$ cat src/rtl/sample_reader.sv
// Streams 32-bit words from a Wishbone-pipelined buffer out as bytes, little-endian.
// The read pointer chases the writer's pointer; a clear request rewinds it only at word boundaries.
module sample_reader #(
  parameter int unsigned PTR_W    = 12,
  parameter logic [31:0] BUF_BASE = 32'h0000_0000
) (
  input  logic             clk_i,
  input  logic             rst_i,
  input  logic             enable_i,
  input  logic             clear_i,
  input  logic [PTR_W-1:0] wr_ptr_i,
  output logic [PTR_W-1:0] rd_ptr_o,
  output logic [PTR_W-1:0] avail_o,
  output logic [31:0]      mem_addr_o,
  output logic [3:0]       mem_sel_o,
  output logic             mem_we_o,
  output logic             mem_stb_o,
  input  logic             mem_stall_i,
  input  logic             mem_ack_i,
  input  logic [31:0]      mem_data_i,
  output logic [7:0]       tx_data_o,
  output logic             tx_valid_o,
  input  logic             tx_ready_i
);

  localparam logic [1:0] IDLE     = 2'd0;
  localparam logic [1:0] REQ      = 2'd1;
  localparam logic [1:0] WAIT_ACK = 2'd2;
  localparam logic [1:0] SHIFT    = 2'd3;

  logic [1:0]       state;
  logic [PTR_W-1:0] rd_ptr;
  logic             clr_pend;
  logic [31:0]      shift_reg;
  logic [2:0]       byte_cnt;

  logic start;
  logic accept;
  logic handshake;
  logic last_byte;

  assign avail_o = wr_ptr_i - rd_ptr;

  // A clear arriving this very cycle also holds off a new read so it lands before the next word.
  assign start     = (state == IDLE) && enable_i && (avail_o != '0) && !clr_pend && !clear_i;
  assign accept    = (state == REQ) && !mem_stall_i;
  assign handshake = (state == SHIFT) && tx_ready_i;
  assign last_byte = handshake && (byte_cnt == 3'd1);

  always_ff @(posedge clk_i or negedge rst_i) begin
    if (!rst_i) begin
      state <= IDLE;
    end else begin
      case (state)
        IDLE:     if (start)     state <= REQ;
        REQ:      if (accept)    state <= WAIT_ACK;
        WAIT_ACK: if (mem_ack_i) state <= SHIFT;
        SHIFT:    if (last_byte) state <= IDLE;
        default:                 state <= IDLE;
      endcase
    end
  end

  always_ff @(posedge clk_i or negedge rst_i) begin
    if (!rst_i) begin
      rd_ptr   <= '0;
      clr_pend <= 1'b0;
    end else if ((state == IDLE) && clr_pend) begin
      rd_ptr   <= '0;
      clr_pend <= 1'b0;
    end else begin
      if (clear_i)   clr_pend <= 1'b1;
      if (last_byte) rd_ptr   <= rd_ptr + PTR_W'(1);
    end
  end

  always_ff @(posedge clk_i or negedge rst_i) begin
    if (!rst_i) begin
      shift_reg <= '0;
      byte_cnt  <= '0;
    end else if ((state == WAIT_ACK) && mem_ack_i) begin
      shift_reg <= mem_data_i;
      byte_cnt  <= 3'd4;
    end else if (handshake) begin
      shift_reg <= {8'h00, shift_reg[31:8]};
      byte_cnt  <= byte_cnt - 3'd1;
    end
  end

  assign rd_ptr_o   = rd_ptr;
  assign mem_addr_o = BUF_BASE + 32'({rd_ptr, 2'b00});
  assign mem_sel_o  = (state == REQ) ? 4'hF : '0;
  assign mem_we_o   = 1'b0;
  assign mem_stb_o  = (state == REQ);
  assign tx_valid_o = (state == SHIFT);
  assign tx_data_o  = shift_reg[7:0];

endmodule
$ cat config.mk
export PLATFORM = ihp-sg13g2
export DESIGN_NAME = sample_reader
export DESIGN_NICKNAME = d
export VERILOG_FILES = /design/src/rtl/sample_reader.sv
export SDC_FILE = /design/constraint.sdc
export NUM_CORES = 1
export LEC_CHECK = 0
export ABC_AREA = 1
export BUFFER_PORTS_ARGS = -buffer_cell sg13g2_buf_4
export CAP_MARGIN = 15
export CORE_MARGIN = 20
export CORE_UTILIZATION = 55
export CTS_CLUSTER_DIAMETER = 50
export DETAILED_ROUTE_END_ITERATION = 8
export PLACE_DENSITY = 0.91
export SKIP_LAST_GASP = 1
export SLEW_MARGIN = 20
export SYNTH_ARGS = -nofsm -noshare
export SYNTH_HDL_FRONTEND = slang
export SYNTH_SLANG_ARGS = --single-unit
$ cat constraint.sdc
create_clock -name clk_i -period 2.3 [get_ports clk_i]
set_input_delay 0.345 -clock clk_i [delete_from_list [all_inputs] [get_ports clk_i]]
set_output_delay 0.345 -clock clk_i [all_outputs]
set_load 0.01 [all_outputs]
$ cat ihp-sg13g2_excerpts/config.mk
# From ihp-sg13g2/config.mk (excerpt)
# A value set with ?= is a default, which the design's own settings replace.
export DONT_USE_CELLS += \
sg13g2_lgcp_1 \
sg13g2_sighold \
sg13g2_slgcp_1 \
sg13g2_dfrbp_2
export IO_PLACER_V ?= Metal2
export IO_PLACER_H ?= Metal3
export CORE_MARGIN ?= 17.5
export PLACE_DENSITY ?= 0.65
export MIN_ROUTING_LAYER    ?= Metal2
export MAX_ROUTING_LAYER    ?= Metal5
$ cat ihp-sg13g2_excerpts/tech.lef
# From ihp-sg13g2/lef/sg13g2_tech.lef (excerpt)
LAYER Metal1
  TYPE ROUTING ;
  DIRECTION HORIZONTAL ;
  PITCH 0.42 ;
  WIDTH 0.16 ;
END Metal1
LAYER Metal2
  TYPE ROUTING ;
  DIRECTION VERTICAL ;
  PITCH 0.48 ;
  WIDTH 0.20 ;
END Metal2
LAYER Metal3
  TYPE ROUTING ;
  DIRECTION HORIZONTAL ;
  PITCH 0.42 ;
  WIDTH 0.20 ;
END Metal3
LAYER Metal4
  TYPE ROUTING ;
  DIRECTION VERTICAL ;
  PITCH 0.48 ;
  WIDTH 0.20 ;
END Metal4
LAYER Metal5
  TYPE ROUTING ;
  DIRECTION HORIZONTAL ;
  PITCH 0.42 ;
  WIDTH 0.20 ;
END Metal5
# From ihp-sg13g2/lef/sg13g2_stdcell.lef (excerpt)
SITE CoreSite
  CLASS CORE ;
  SIZE 0.48 BY 3.78 ;
END CoreSite
$ cat ihp-sg13g2_excerpts/setRC.tcl
# From ihp-sg13g2/setRC.tcl (excerpt)
# kohm/um and pF/um, for estimates until the routed wires are extracted.
set_layer_rc -layer Metal2 -resistance 2.53519E-03 -capacitance 1.69121E-04
set_layer_rc -layer Metal3 -resistance 1.54329E-03 -capacitance 1.82832E-04
set_layer_rc -layer Metal4 -resistance 6.31424E-04 -capacitance 1.66454E-04
set_layer_rc -layer Metal5 -resistance 6.84051E-04 -capacitance 8.57431E-05
set_wire_rc -signal -resistance 2.07259E-03 -capacitance 1.73072E-04
set_wire_rc -clock -resistance 2.48603E-03 -capacitance 1.44812E-04
$ cat ihp-sg13g2_excerpts/cells.lib
/* Parts of the Liberty data used for synthesis and timing (excerpt, values as in the source). It
   holds, for a selection of cell families, the type with the most total area after synthesis. It
   also covers part of the worst setup path after layout. Some of that path's arcs have their delay
   table, with only the index points near the path's slews and loads. The other tables are samples,
   cut to their first index points. Other cells, attributes and tables are omitted. */
/* ihp-sg13g2/lib/sg13g2_stdcell_typ_1p20V_25C.lib */
library (sg13g2_stdcell_typ_1p20V_25C) {
  delay_model : table_lookup;
  capacitive_load_unit (1,pf);
  leakage_power_unit : "1pW";
  time_unit : "1ns";
  voltage_unit : "1V";
  input_threshold_pct_fall : 50;
  input_threshold_pct_rise : 50;
  nom_temperature : 25;
  nom_voltage : 1.2;
  output_threshold_pct_fall : 50;
  output_threshold_pct_rise : 50;
  slew_lower_threshold_pct_fall : 20;
  slew_lower_threshold_pct_rise : 20;
  slew_upper_threshold_pct_fall : 80;
  slew_upper_threshold_pct_rise : 80;
  operating_conditions (sg13g2_stdcell_typ_1p20V_25C) {
    process : 1;
    temperature : 25;
    voltage : 1.2;
  }
  power_lut_template (POWER_7x7ds1) {
    variable_1 : input_transition_time;
    variable_2 : total_output_net_capacitance;
  }
  lu_table_template (TIMING_DELAY_7x7ds1) {
    variable_1 : input_net_transition;
    variable_2 : total_output_net_capacitance;
  }
  power_lut_template (passive_POWER_7x1ds1) {
    variable_1 : input_transition_time;
  }
  cell (sg13g2_buf_1) {
    area : 7.2576;
    cell_leakage_power : 110.317;
    pin (X) {
      direction : "output";
      function : "A";
      timing () {
        related_pin : "A";
        timing_sense : positive_unate;
        timing_type : combinational;
        cell_fall (TIMING_DELAY_7x7ds1) {
          index_1 ("0.0966, 0.174");
          index_2 ("0.001, 0.0234");
          values ( \
            "0.0854813, 0.142136", \
            "0.105421, 0.163464" \
          );
        }
      }
    }
    pin (A) {
      direction : "input";
      capacitance : 0.00226339;
      rise_capacitance : 0.00229273;
      fall_capacitance : 0.00223405;
    }
  }
  cell (sg13g2_dfrbpq_1) {
    area : 48.9888;
    cell_leakage_power : 510.516;
    pin (Q) {
      direction : "output";
      function : "IQ";
      timing () {
        related_pin : "CLK";
        timing_sense : non_unate;
        timing_type : rising_edge;
        cell_rise (TIMING_DELAY_7x7ds1) {
          index_1 ("0.0186, 0.0966");
          index_2 ("0.0234, 0.039");
          values ( \
            "0.221556, 0.264872", \
            "0.259702, 0.303134" \
          );
        }
      }
    }
    pin (CLK) {
      direction : "input";
      capacitance : 0.00276968;
      rise_capacitance : 0.00296935;
      fall_capacitance : 0.00253673;
      internal_power () {
        rise_power (passive_POWER_7x1ds1) {
          index_1 ("0.0186, 0.0966, 0.174");
          values ( \
            "0.0110468, 0.0106605, 0.0106869" \
          );
        }
      }
    }
    pin (D) {
      direction : "input";
      capacitance : 0.00141962;
      rise_capacitance : 0.00140953;
      fall_capacitance : 0.00142972;
    }
    pin (RESET_B) {
      direction : "input";
      capacitance : 0.00508666;
      rise_capacitance : 0.00509659;
      fall_capacitance : 0.00507838;
    }
    ff (IQ,IQN) {
      clear : "RESET_B'";
      clocked_on : "CLK";
      next_state : "D";
    }
  }
  cell (sg13g2_nand2_1) {
    area : 7.2576;
    cell_leakage_power : 81.2456;
    pin (Y) {
      direction : "output";
      function : "!(A*B)";
      timing () {
        related_pin : "B";
        timing_sense : negative_unate;
        timing_type : combinational;
        cell_fall (TIMING_DELAY_7x7ds1) {
          index_1 ("0.0186, 0.0966, 0.174");
          index_2 ("0.001, 0.0234");
          values ( \
            "0.0350609, 0.128175", \
            "0.0596944, 0.16506", \
            "0.0739712, 0.196359" \
          );
        }
      }
      internal_power () {
        related_pin : "B";
        rise_power (POWER_7x7ds1) {
          index_1 ("0.0186, 0.0966, 0.174");
          index_2 ("0.001, 0.0234, 0.039");
          values ( \
            "0.00191815, 0.00206323, 0.00203896", \
            "0.00176814, 0.00192937, 0.00193448", \
            "0.00188254, 0.00186873, 0.00190522" \
          );
        }
      }
    }
    pin (A) {
      direction : "input";
      capacitance : 0.00288593;
      rise_capacitance : 0.00292764;
      fall_capacitance : 0.00284422;
    }
    pin (B) {
      direction : "input";
      capacitance : 0.00297812;
      rise_capacitance : 0.00309603;
      fall_capacitance : 0.0028602;
    }
  }
  cell (sg13g2_nand2_2) {
    area : 10.8864;
    pin (Y) {
      direction : "output";
      function : "!(A*B)";
      timing () {
        related_pin : "A";
        timing_sense : negative_unate;
        timing_type : combinational;
        cell_rise (TIMING_DELAY_7x7ds1) {
          index_1 ("0.0186, 0.0966");
          index_2 ("0.001, 0.0468");
          values ( \
            "0.0204448, 0.0866931", \
            "0.0389719, 0.129352" \
          );
        }
      }
      timing () {
        related_pin : "B";
        timing_sense : negative_unate;
        timing_type : combinational;
        cell_rise (TIMING_DELAY_7x7ds1) {
          index_1 ("0.0186, 0.0966, 0.174");
          index_2 ("0.001, 0.0468");
          values ( \
            "0.0246127, 0.0903247", \
            "0.0487727, 0.133504", \
            "0.0611994, 0.168046" \
          );
        }
      }
    }
    pin (A) {
      direction : "input";
      capacitance : 0.00559162;
      rise_capacitance : 0.00568422;
      fall_capacitance : 0.00549903;
    }
    pin (B) {
      direction : "input";
      capacitance : 0.00571313;
      rise_capacitance : 0.00595231;
      fall_capacitance : 0.00547395;
    }
  }
  cell (sg13g2_nand3_1) {
    area : 9.072;
    pin (Y) {
      direction : "output";
      function : "!(A*B*C)";
      timing () {
        related_pin : "A";
        timing_sense : negative_unate;
        timing_type : combinational;
        cell_fall (TIMING_DELAY_7x7ds1) {
          index_1 ("0.0186, 0.0966");
          index_2 ("0.001, 0.0234, 0.039");
          values ( \
            "0.0439296, 0.180243, 0.273306", \
            "0.0694206, 0.217081, 0.310674" \
          );
        }
      }
    }
    pin (A) {
      direction : "input";
      capacitance : 0.00287977;
      rise_capacitance : 0.00291574;
      fall_capacitance : 0.0028438;
    }
    pin (B) {
      direction : "input";
      capacitance : 0.00300949;
      rise_capacitance : 0.00311491;
      fall_capacitance : 0.00290407;
    }
    pin (C) {
      direction : "input";
      capacitance : 0.00297917;
      rise_capacitance : 0.00310025;
      fall_capacitance : 0.00285809;
    }
  }
  cell (sg13g2_xnor2_1) {
    area : 14.5152;
    pin (Y) {
      direction : "output";
      function : "!(A^B)";
      timing () {
        related_pin : "A";
        timing_sense : non_unate;
        timing_type : combinational;
        cell_rise (TIMING_DELAY_7x7ds1) {
          index_1 ("0.0966, 0.174, 0.3294");
          index_2 ("0.001, 0.0234");
          values ( \
            "0.0819378, 0.218583", \
            "0.0990472, 0.246367", \
            "0.12188, 0.295512" \
          );
        }
      }
    }
    pin (A) {
      direction : "input";
      capacitance : 0.00562179;
      rise_capacitance : 0.00565498;
      fall_capacitance : 0.0055886;
    }
    pin (B) {
      direction : "input";
      capacitance : 0.00508831;
      rise_capacitance : 0.00510961;
      fall_capacitance : 0.00506701;
    }
  }
}
* Word level (Yosys, flattened, before mapping)
Index checks and enable logic that the tools add are counted.
** Word-level totals
- Word-level logic and storage cells :: 48
- Flip-flop bits (word level) :: 50
- Input bits :: 51
** Operators by class
- Reduce and logical (&&, ||, !) cells :: 18
- Add/subtract/negate cells :: 3
- Equality and inequality tests :: 8
- Muxes and demuxes :: 14
** Operator list (count)
- 32-bit two-way mux :: 2
- 12-bit two-way mux :: 2
- 12-bit by 1-bit adder with 12-bit output (second input constant) :: 1
- 12-bit nonzero test :: 1
- 12-bit subtractor :: 1
- 1-bit logical AND :: 9
- 2-bit two-way mux :: 4
- 2-bit case mux with 4 select lines :: 1
- 3-bit two-way mux :: 2
- 2-bit nonzero test :: 3
- 2-bit equality test (second input constant) :: 2
- 4-bit two-way mux :: 1
- 2-bit by 1-bit inequality test with 1-bit output (second input constant) :: 2
- 2-bit inequality test (second input constant) :: 2
- 4-bit AND reduction :: 1
- 3-bit by 1-bit equality test with 1-bit output (second input constant) :: 1
- 1-bit zero test :: 3
- 3-bit by 1-bit subtractor with 3-bit output (second input constant) :: 1
- 2-bit by 1-bit equality test with 1-bit output (second input constant) :: 1
- 2-bit zero test :: 1
- 1-bit two-way mux :: 2

* Depth between registers and ports, before layout
- Depth in word-level cells :: 7
- Gate-level depth with buffers :: 22

* Worst setup path before layout
Ideal clock, no wire load.
- Path type :: input to output
- Start :: input port wr_ptr_i[0]
- End :: output port avail_o[11]
- Arrival :: 1.368 ns
- Required time :: 1.955 ns
- Setup slack :: 0.587 ns
- Stages on the path :: 18
- Path through :: nor2_2 o21ai_1 nand2_1 nand2_2 nand2_2 nand2_2 nand2_2 nand2_2 nand2_2 nand2_2 nand3_1 nand2_2 nand3_1 nand2_1 nand2_1 nand2_1 nand2_2 inv_1
** On the way
- Cells in the longest elaborated chain, start to end :: 1
** Ends and longest elaborated chain
- from (decl) :: line 11 : input logic [PTR_W-1:0] wr_ptr_i,
- 12-bit subtractor :: line 42 : assign avail_o = wr_ptr_i - rd_ptr;
- to (decl) :: line 13 : output logic [PTR_W-1:0] avail_o,
Every way passes these cells.

* Final worst setup path
- Start :: register rd_ptr[2], in the netlist rd_ptr_o[2]
- End :: output port avail_o[10]
** On the way
- Cells in the longest elaborated chain, start to end :: 1
** Ends and longest elaborated chain
- from (decl) :: line 32 : logic [PTR_W-1:0] rd_ptr;
- from (signal assigned) :: line 73 : if (last_byte) rd_ptr <= rd_ptr + PTR_W'(1);
- 12-bit subtractor :: line 42
Every way passes these cells.

* The excerpt's cells in the synthesized netlist
** Instances and area
- dfrbpq_1 :: count 50, area 2449.4 um2
- nand2_1 :: count 55, area 399.2 um2
- buf_1 :: count 54, area 391.9 um2
- nand2_2 :: count 24, area 261.3 um2
- nand3_1 :: count 19, area 172.4 um2
- xnor2_1 :: count 8, area 116.1 um2
- other types (21) :: count 182, area 1530.9 um2
- all cells :: count 392, area 5321.2 um2

* Slew, load and delay along the final worst setup path
Loads are pin plus wire capacitance. Wire resistance can move a delay away from a plain table lookup.
** Start of the path
- Path type :: register to output
- Clock arrival at the launching flip-flop :: 0.2336 ns
** Arcs
- dfrbpq_1 :: pins CLK -> Q, edges rise -> rise, wire delay to the input 0.0000 ns, input transition 0.0490 ns, fanout 7, load 0.0376 pF, arc delay 0.2757 ns
- xnor2_1 :: pins A -> Y, edges rise -> rise, wire delay to the input 0.0003 ns, input transition 0.1575 ns, fanout 2, load 0.0139 pF, arc delay 0.1791 ns
- nand2_1 :: pins B -> Y, edges rise -> fall, wire delay to the input 0.0002 ns, input transition 0.1485 ns, fanout 1, load 0.0075 pF, arc delay 0.1032 ns
- nand2_2 :: pins A -> Y, edges fall -> rise, wire delay to the input 0.0001 ns, input transition 0.0677 ns, fanout 2, load 0.0128 pF, arc delay 0.0531 ns
- nand2_2 :: pins A -> Y, edges rise -> fall, wire delay to the input 0.0001 ns, input transition 0.0438 ns, fanout 1, load 0.0081 pF, arc delay 0.0512 ns
- nand2_2 :: pins A -> Y, edges fall -> rise, wire delay to the input 0.0001 ns, input transition 0.0485 ns, fanout 2, load 0.0136 pF, arc delay 0.0484 ns
- nand2_2 :: pins A -> Y, edges rise -> fall, wire delay to the input 0.0001 ns, input transition 0.0454 ns, fanout 1, load 0.0064 pF, arc delay 0.0476 ns
- nand2_2 :: pins A -> Y, edges fall -> rise, wire delay to the input 0.0000 ns, input transition 0.0458 ns, fanout 2, load 0.0142 pF, arc delay 0.0484 ns
- nand2_2 :: pins A -> Y, edges rise -> fall, wire delay to the input 0.0001 ns, input transition 0.0477 ns, fanout 3, load 0.0136 pF, arc delay 0.0653 ns
- nand2_2 :: pins A -> Y, edges fall -> rise, wire delay to the input 0.0001 ns, input transition 0.0548 ns, fanout 2, load 0.0089 pF, arc delay 0.0424 ns
- nand3_1 :: pins A -> Y, edges rise -> fall, wire delay to the input 0.0001 ns, input transition 0.0393 ns, fanout 2, load 0.0092 pF, arc delay 0.1018 ns
- buf_1 :: pins A -> X, edges fall -> fall, wire delay to the input 0.0000 ns, input transition 0.1032 ns, fanout 2, load 0.0080 pF, arc delay 0.1048 ns
- nand2_1 :: pins A -> Y, edges fall -> rise, wire delay to the input 0.0001 ns, input transition 0.0357 ns, fanout 1, load 0.0075 pF, arc delay 0.0472 ns
- nand2_2 :: pins A -> Y, edges rise -> fall, wire delay to the input 0.0001 ns, input transition 0.0560 ns, fanout 2, load 0.0126 pF, arc delay 0.0657 ns
- nand2_2 :: pins A -> Y, edges fall -> rise, wire delay to the input 0.0000 ns, input transition 0.0533 ns, fanout 2, load 0.0118 pF, arc delay 0.0468 ns
- nand3_1 :: pins A -> Y, edges rise -> fall, wire delay to the input 0.0002 ns, input transition 0.0467 ns, fanout 1, load 0.0066 pF, arc delay 0.0884 ns
- nand2_2 :: pins B -> Y, edges fall -> rise, wire delay to the input 0.0000 ns, input transition 0.0800 ns, fanout 2, load 0.0118 pF, arc delay 0.0626 ns
- buf_4 :: pins A -> X, edges rise -> rise, wire delay to the input 0.0001 ns, input transition 0.0467 ns, fanout 1, load 0.0143 pF, arc delay 0.0967 ns
** End of the path
- Arrival :: 1.7636 ns
- Required time :: 1.9550 ns
- Setup slack :: 0.1914 ns

==> qor.yml <==
clock_network:
  clk_pin_slew_ns: 0.05
  h-tree-depth: 3
  cts_max_path_buffers: 2
  cts_sinks: 50
  clkLatencyLatePin_ns: 0.23
  cts_inserted_buffers: 9
  cts_tree: "done"
  clockRootBuffer: "buf_4"
placement:
  post-place-ws_ns: 0.296
  place.gp.congestion: 0.557
  hpwlAfterDp_mm: 10.2
  portBuffers: 100
timing:
  slew_headroom: 0.867
  drv_fanout: 0
  min_period_ns: 2.11
  tightest_slew_ns: 0.334
  rsz0062_at_grt: "false"
  fin_ws_ns: 0.191
  final.setup.tns_ns: 0
  finClkSkew_ns: 0.00480
  finalHoldViolCount: 0
  setup_violations: 0
  layout_worst_path_cycle_share: 0.917
  slew_viol_final: 0
  timing.fmax_mhz: 474
global_routing:
  antenna_found_initial: 0
  grt_use_metal3: 0.128
  grt_max_degree: 9
  grt_usage: 0.0872
  grt_pass1_vias: 2745
  grt.overflow.total: 0
  grt_pass1_wl_mm: 18.9
  use_metal2: 0.232
  grtUsagemetal4: 0.00193
  grt-busiest-layer: "Metal2"
layout:
  n_antenna_cell: 0
  largest_reg_flops: 32
  layout-drive-gt1-share: 0.300
  ff_latch_area_um2: 2450
  multiInputGateArea_um2: 2160
  syn_to_final_growth_pct: 28.9
  nets: 543
  fillCellCount: 445
critical_path:
  cp-end-kind: "output port"
  crit_required_ns: 1.96
  cp.arrival_ns: 1.76
  worstPathMaxFanout: 7
  worst_setup_path_start_kind: "flip-flop"
  critical_path_class: "reg2out"
synth:
  yosysMostFrequentCell: "nand2_1"
  ys_seq_elements: 50
  netlist_top_cells_count: "nand2_1, buf_1, inv_1, dfrbpq_1, o21ai_1"
  syn_inst: 392
  synth.area.top_cells: "dfrbpq_1, nand2_1, buf_1"
  synth_top_cell_by_area: "dfrbpq_1"
  synth_top_area_share: 0.460
  ys_seq_area_frac: 0.460
  synth.avg_cell_area_um2: 13.6
  synth_top_flop_cell: "dfrbpq_1"
  yosysWarnings: 1
  syn_area_um2: 5320
  synth.distinct_cells: 27
floorplan:
  io_pins: 122
  taps: 0
  rows: 25
  start_util: 0.575
  die_area_um2: 19100
  core_um2: 9250
  die_x_um: 138
  die_h_um: 138
job:
  drv_cap: 0
routing:
  wirelength_mm: 12.2
  drtIter0Drc: 192
  ant_nets: 0
  drc_errors: 0
  vias: 2740
  first_pass_iters: 4
  viasPerCell: 5.52
  avgRoutedWirePerCell_um: 24.6
outcome:
  status: "completed"
pwr:
  p_leak_nw: 198
  ir_worst_vdd_v: 0.0111
  p_per_area_nw_per_um2: 454
hold_path:
  hp-class: "in2reg"
report_power, final:
group	total (mW)	internal (mW)	switching, mW
registers	1.77	1.64	0.130
clock network	0.339	0.152	0.187
logic	1.00	0.448	0.553
layout make-up:
cell class | instances | area share
Clock buffer | 9 | 0.0190
Clock inverter | 6 | 0.00476
Inverter | 56 | 0.0460
Multi-Input combinational cell | 231 | 0.314
Sequential cell | 50 | 0.357
Tie cell | 21 | 0.0222
Timing Repair Buffer | 123 | 0.236
repair_timing:
item                                    4_1_cts  5_1_grt
resized for setup                             0        1
setup buffers                                 0        2
hold buffers                                  0        0
endpoints found under the hold margin         0        0
endpoints found under the setup margin        0        1
per-layer routing:
layer | vias up | routed length [um]
Metal5 | - | 0
Metal3 | 74 | 5280
Metal2 | 1248 | 6520
Metal4 | 0 | 396
Metal1 | 1418 | -
critical path, cell delays in order, from the launching register on:
cell,delay [ns]
dfrbpq_1,0.28
xnor2_1,0.18
nand2_1,0.10
nand2_2,0.05
nand2_2,0.05
nand2_2,0.05
nand2_2,0.05
nand2_2,0.05
nand2_2,0.07
nand2_2,0.04
nand3_1,0.10
buf_1,0.10
nand2_1,0.05
nand2_2,0.07
nand2_2,0.05
nand3_1,0.09
nand2_2,0.06
buf_4,0.10
worst paths after layout:
path / cells past startpoint / end / slack [ns] / start
max in group asynchronous: 4 / shift_reg[31] / 1.34 / rst_i
min reg2reg: 2 / shift_reg[31] / 0.30 / shift_reg[31]
min in group asynchronous: 1 / shift_reg[18] / 0.32 / rst_i
max: 17 / avail_o[10] / 0.19 / rd_ptr_o[2]
max reg2reg: 21 / state[0] / 0.54 / rd_ptr_o[2]
min: 3 / shift_reg[25] / 0.27 / mem_data_i[25]
cells by family (layout without fill, tap and decap cells):
| group | count (synthesis) | in the layout | share of synthesized area |
|---|---|---|---|
| and+or+nand+nor | 158 | 158 | 0.260 |
| buffers and inverters | 110 | 194 | 0.133 |
| AOI/OAI and AO/OA | 58 | 58 | 0.105 |
| DFF | 50 | 50 | 0.460 |
| xor gates and xnor gates | 15 | 15 | 0.0409 |
| other | 1 | 21 | 0.00136 |
layout by cell type, fill, tap and decap left out, types with 7 or more instances in the layout:
cell type  netlist  final
xor2_1           7      7
buf_4            0    109
dfrbpq_1        50     49
nand2b_1         9      9
xnor2_1          8      8
buf_1           54     22
nand2_1         55     55
nor2_1          21     21
nand3_1         19     19
nand2_2         24     24
nor3_1          16     16
inv_1           52     58
a22oi_1         11     11
o21ai_1         41     41
tielo            1     21
stage by stage:
| stage | hold WS [ns] | power [mW] | cells | utilization | cell area (um^2) |
|---|---|---|---|---|---|
| after global placement | 0.282 | 2.71 | 479 | 0.722 | 6680 |
| after CTS | 0.265 | 3.12 | 494 | 0.740 | 6840 |
| after global routing | 0.253 | 3.28 | 496 | 0.741 | 6860 |
| after floorplan | 0.268 | 2.33 | 412 | - | 5470 |
| after detailed placement | 0.287 | 2.78 | 479 | 0.722 | 6680 |
| final | 0.271 | 3.11 | 496 | 0.741 | 6860 |
Power figures use the tool's default switching activity.
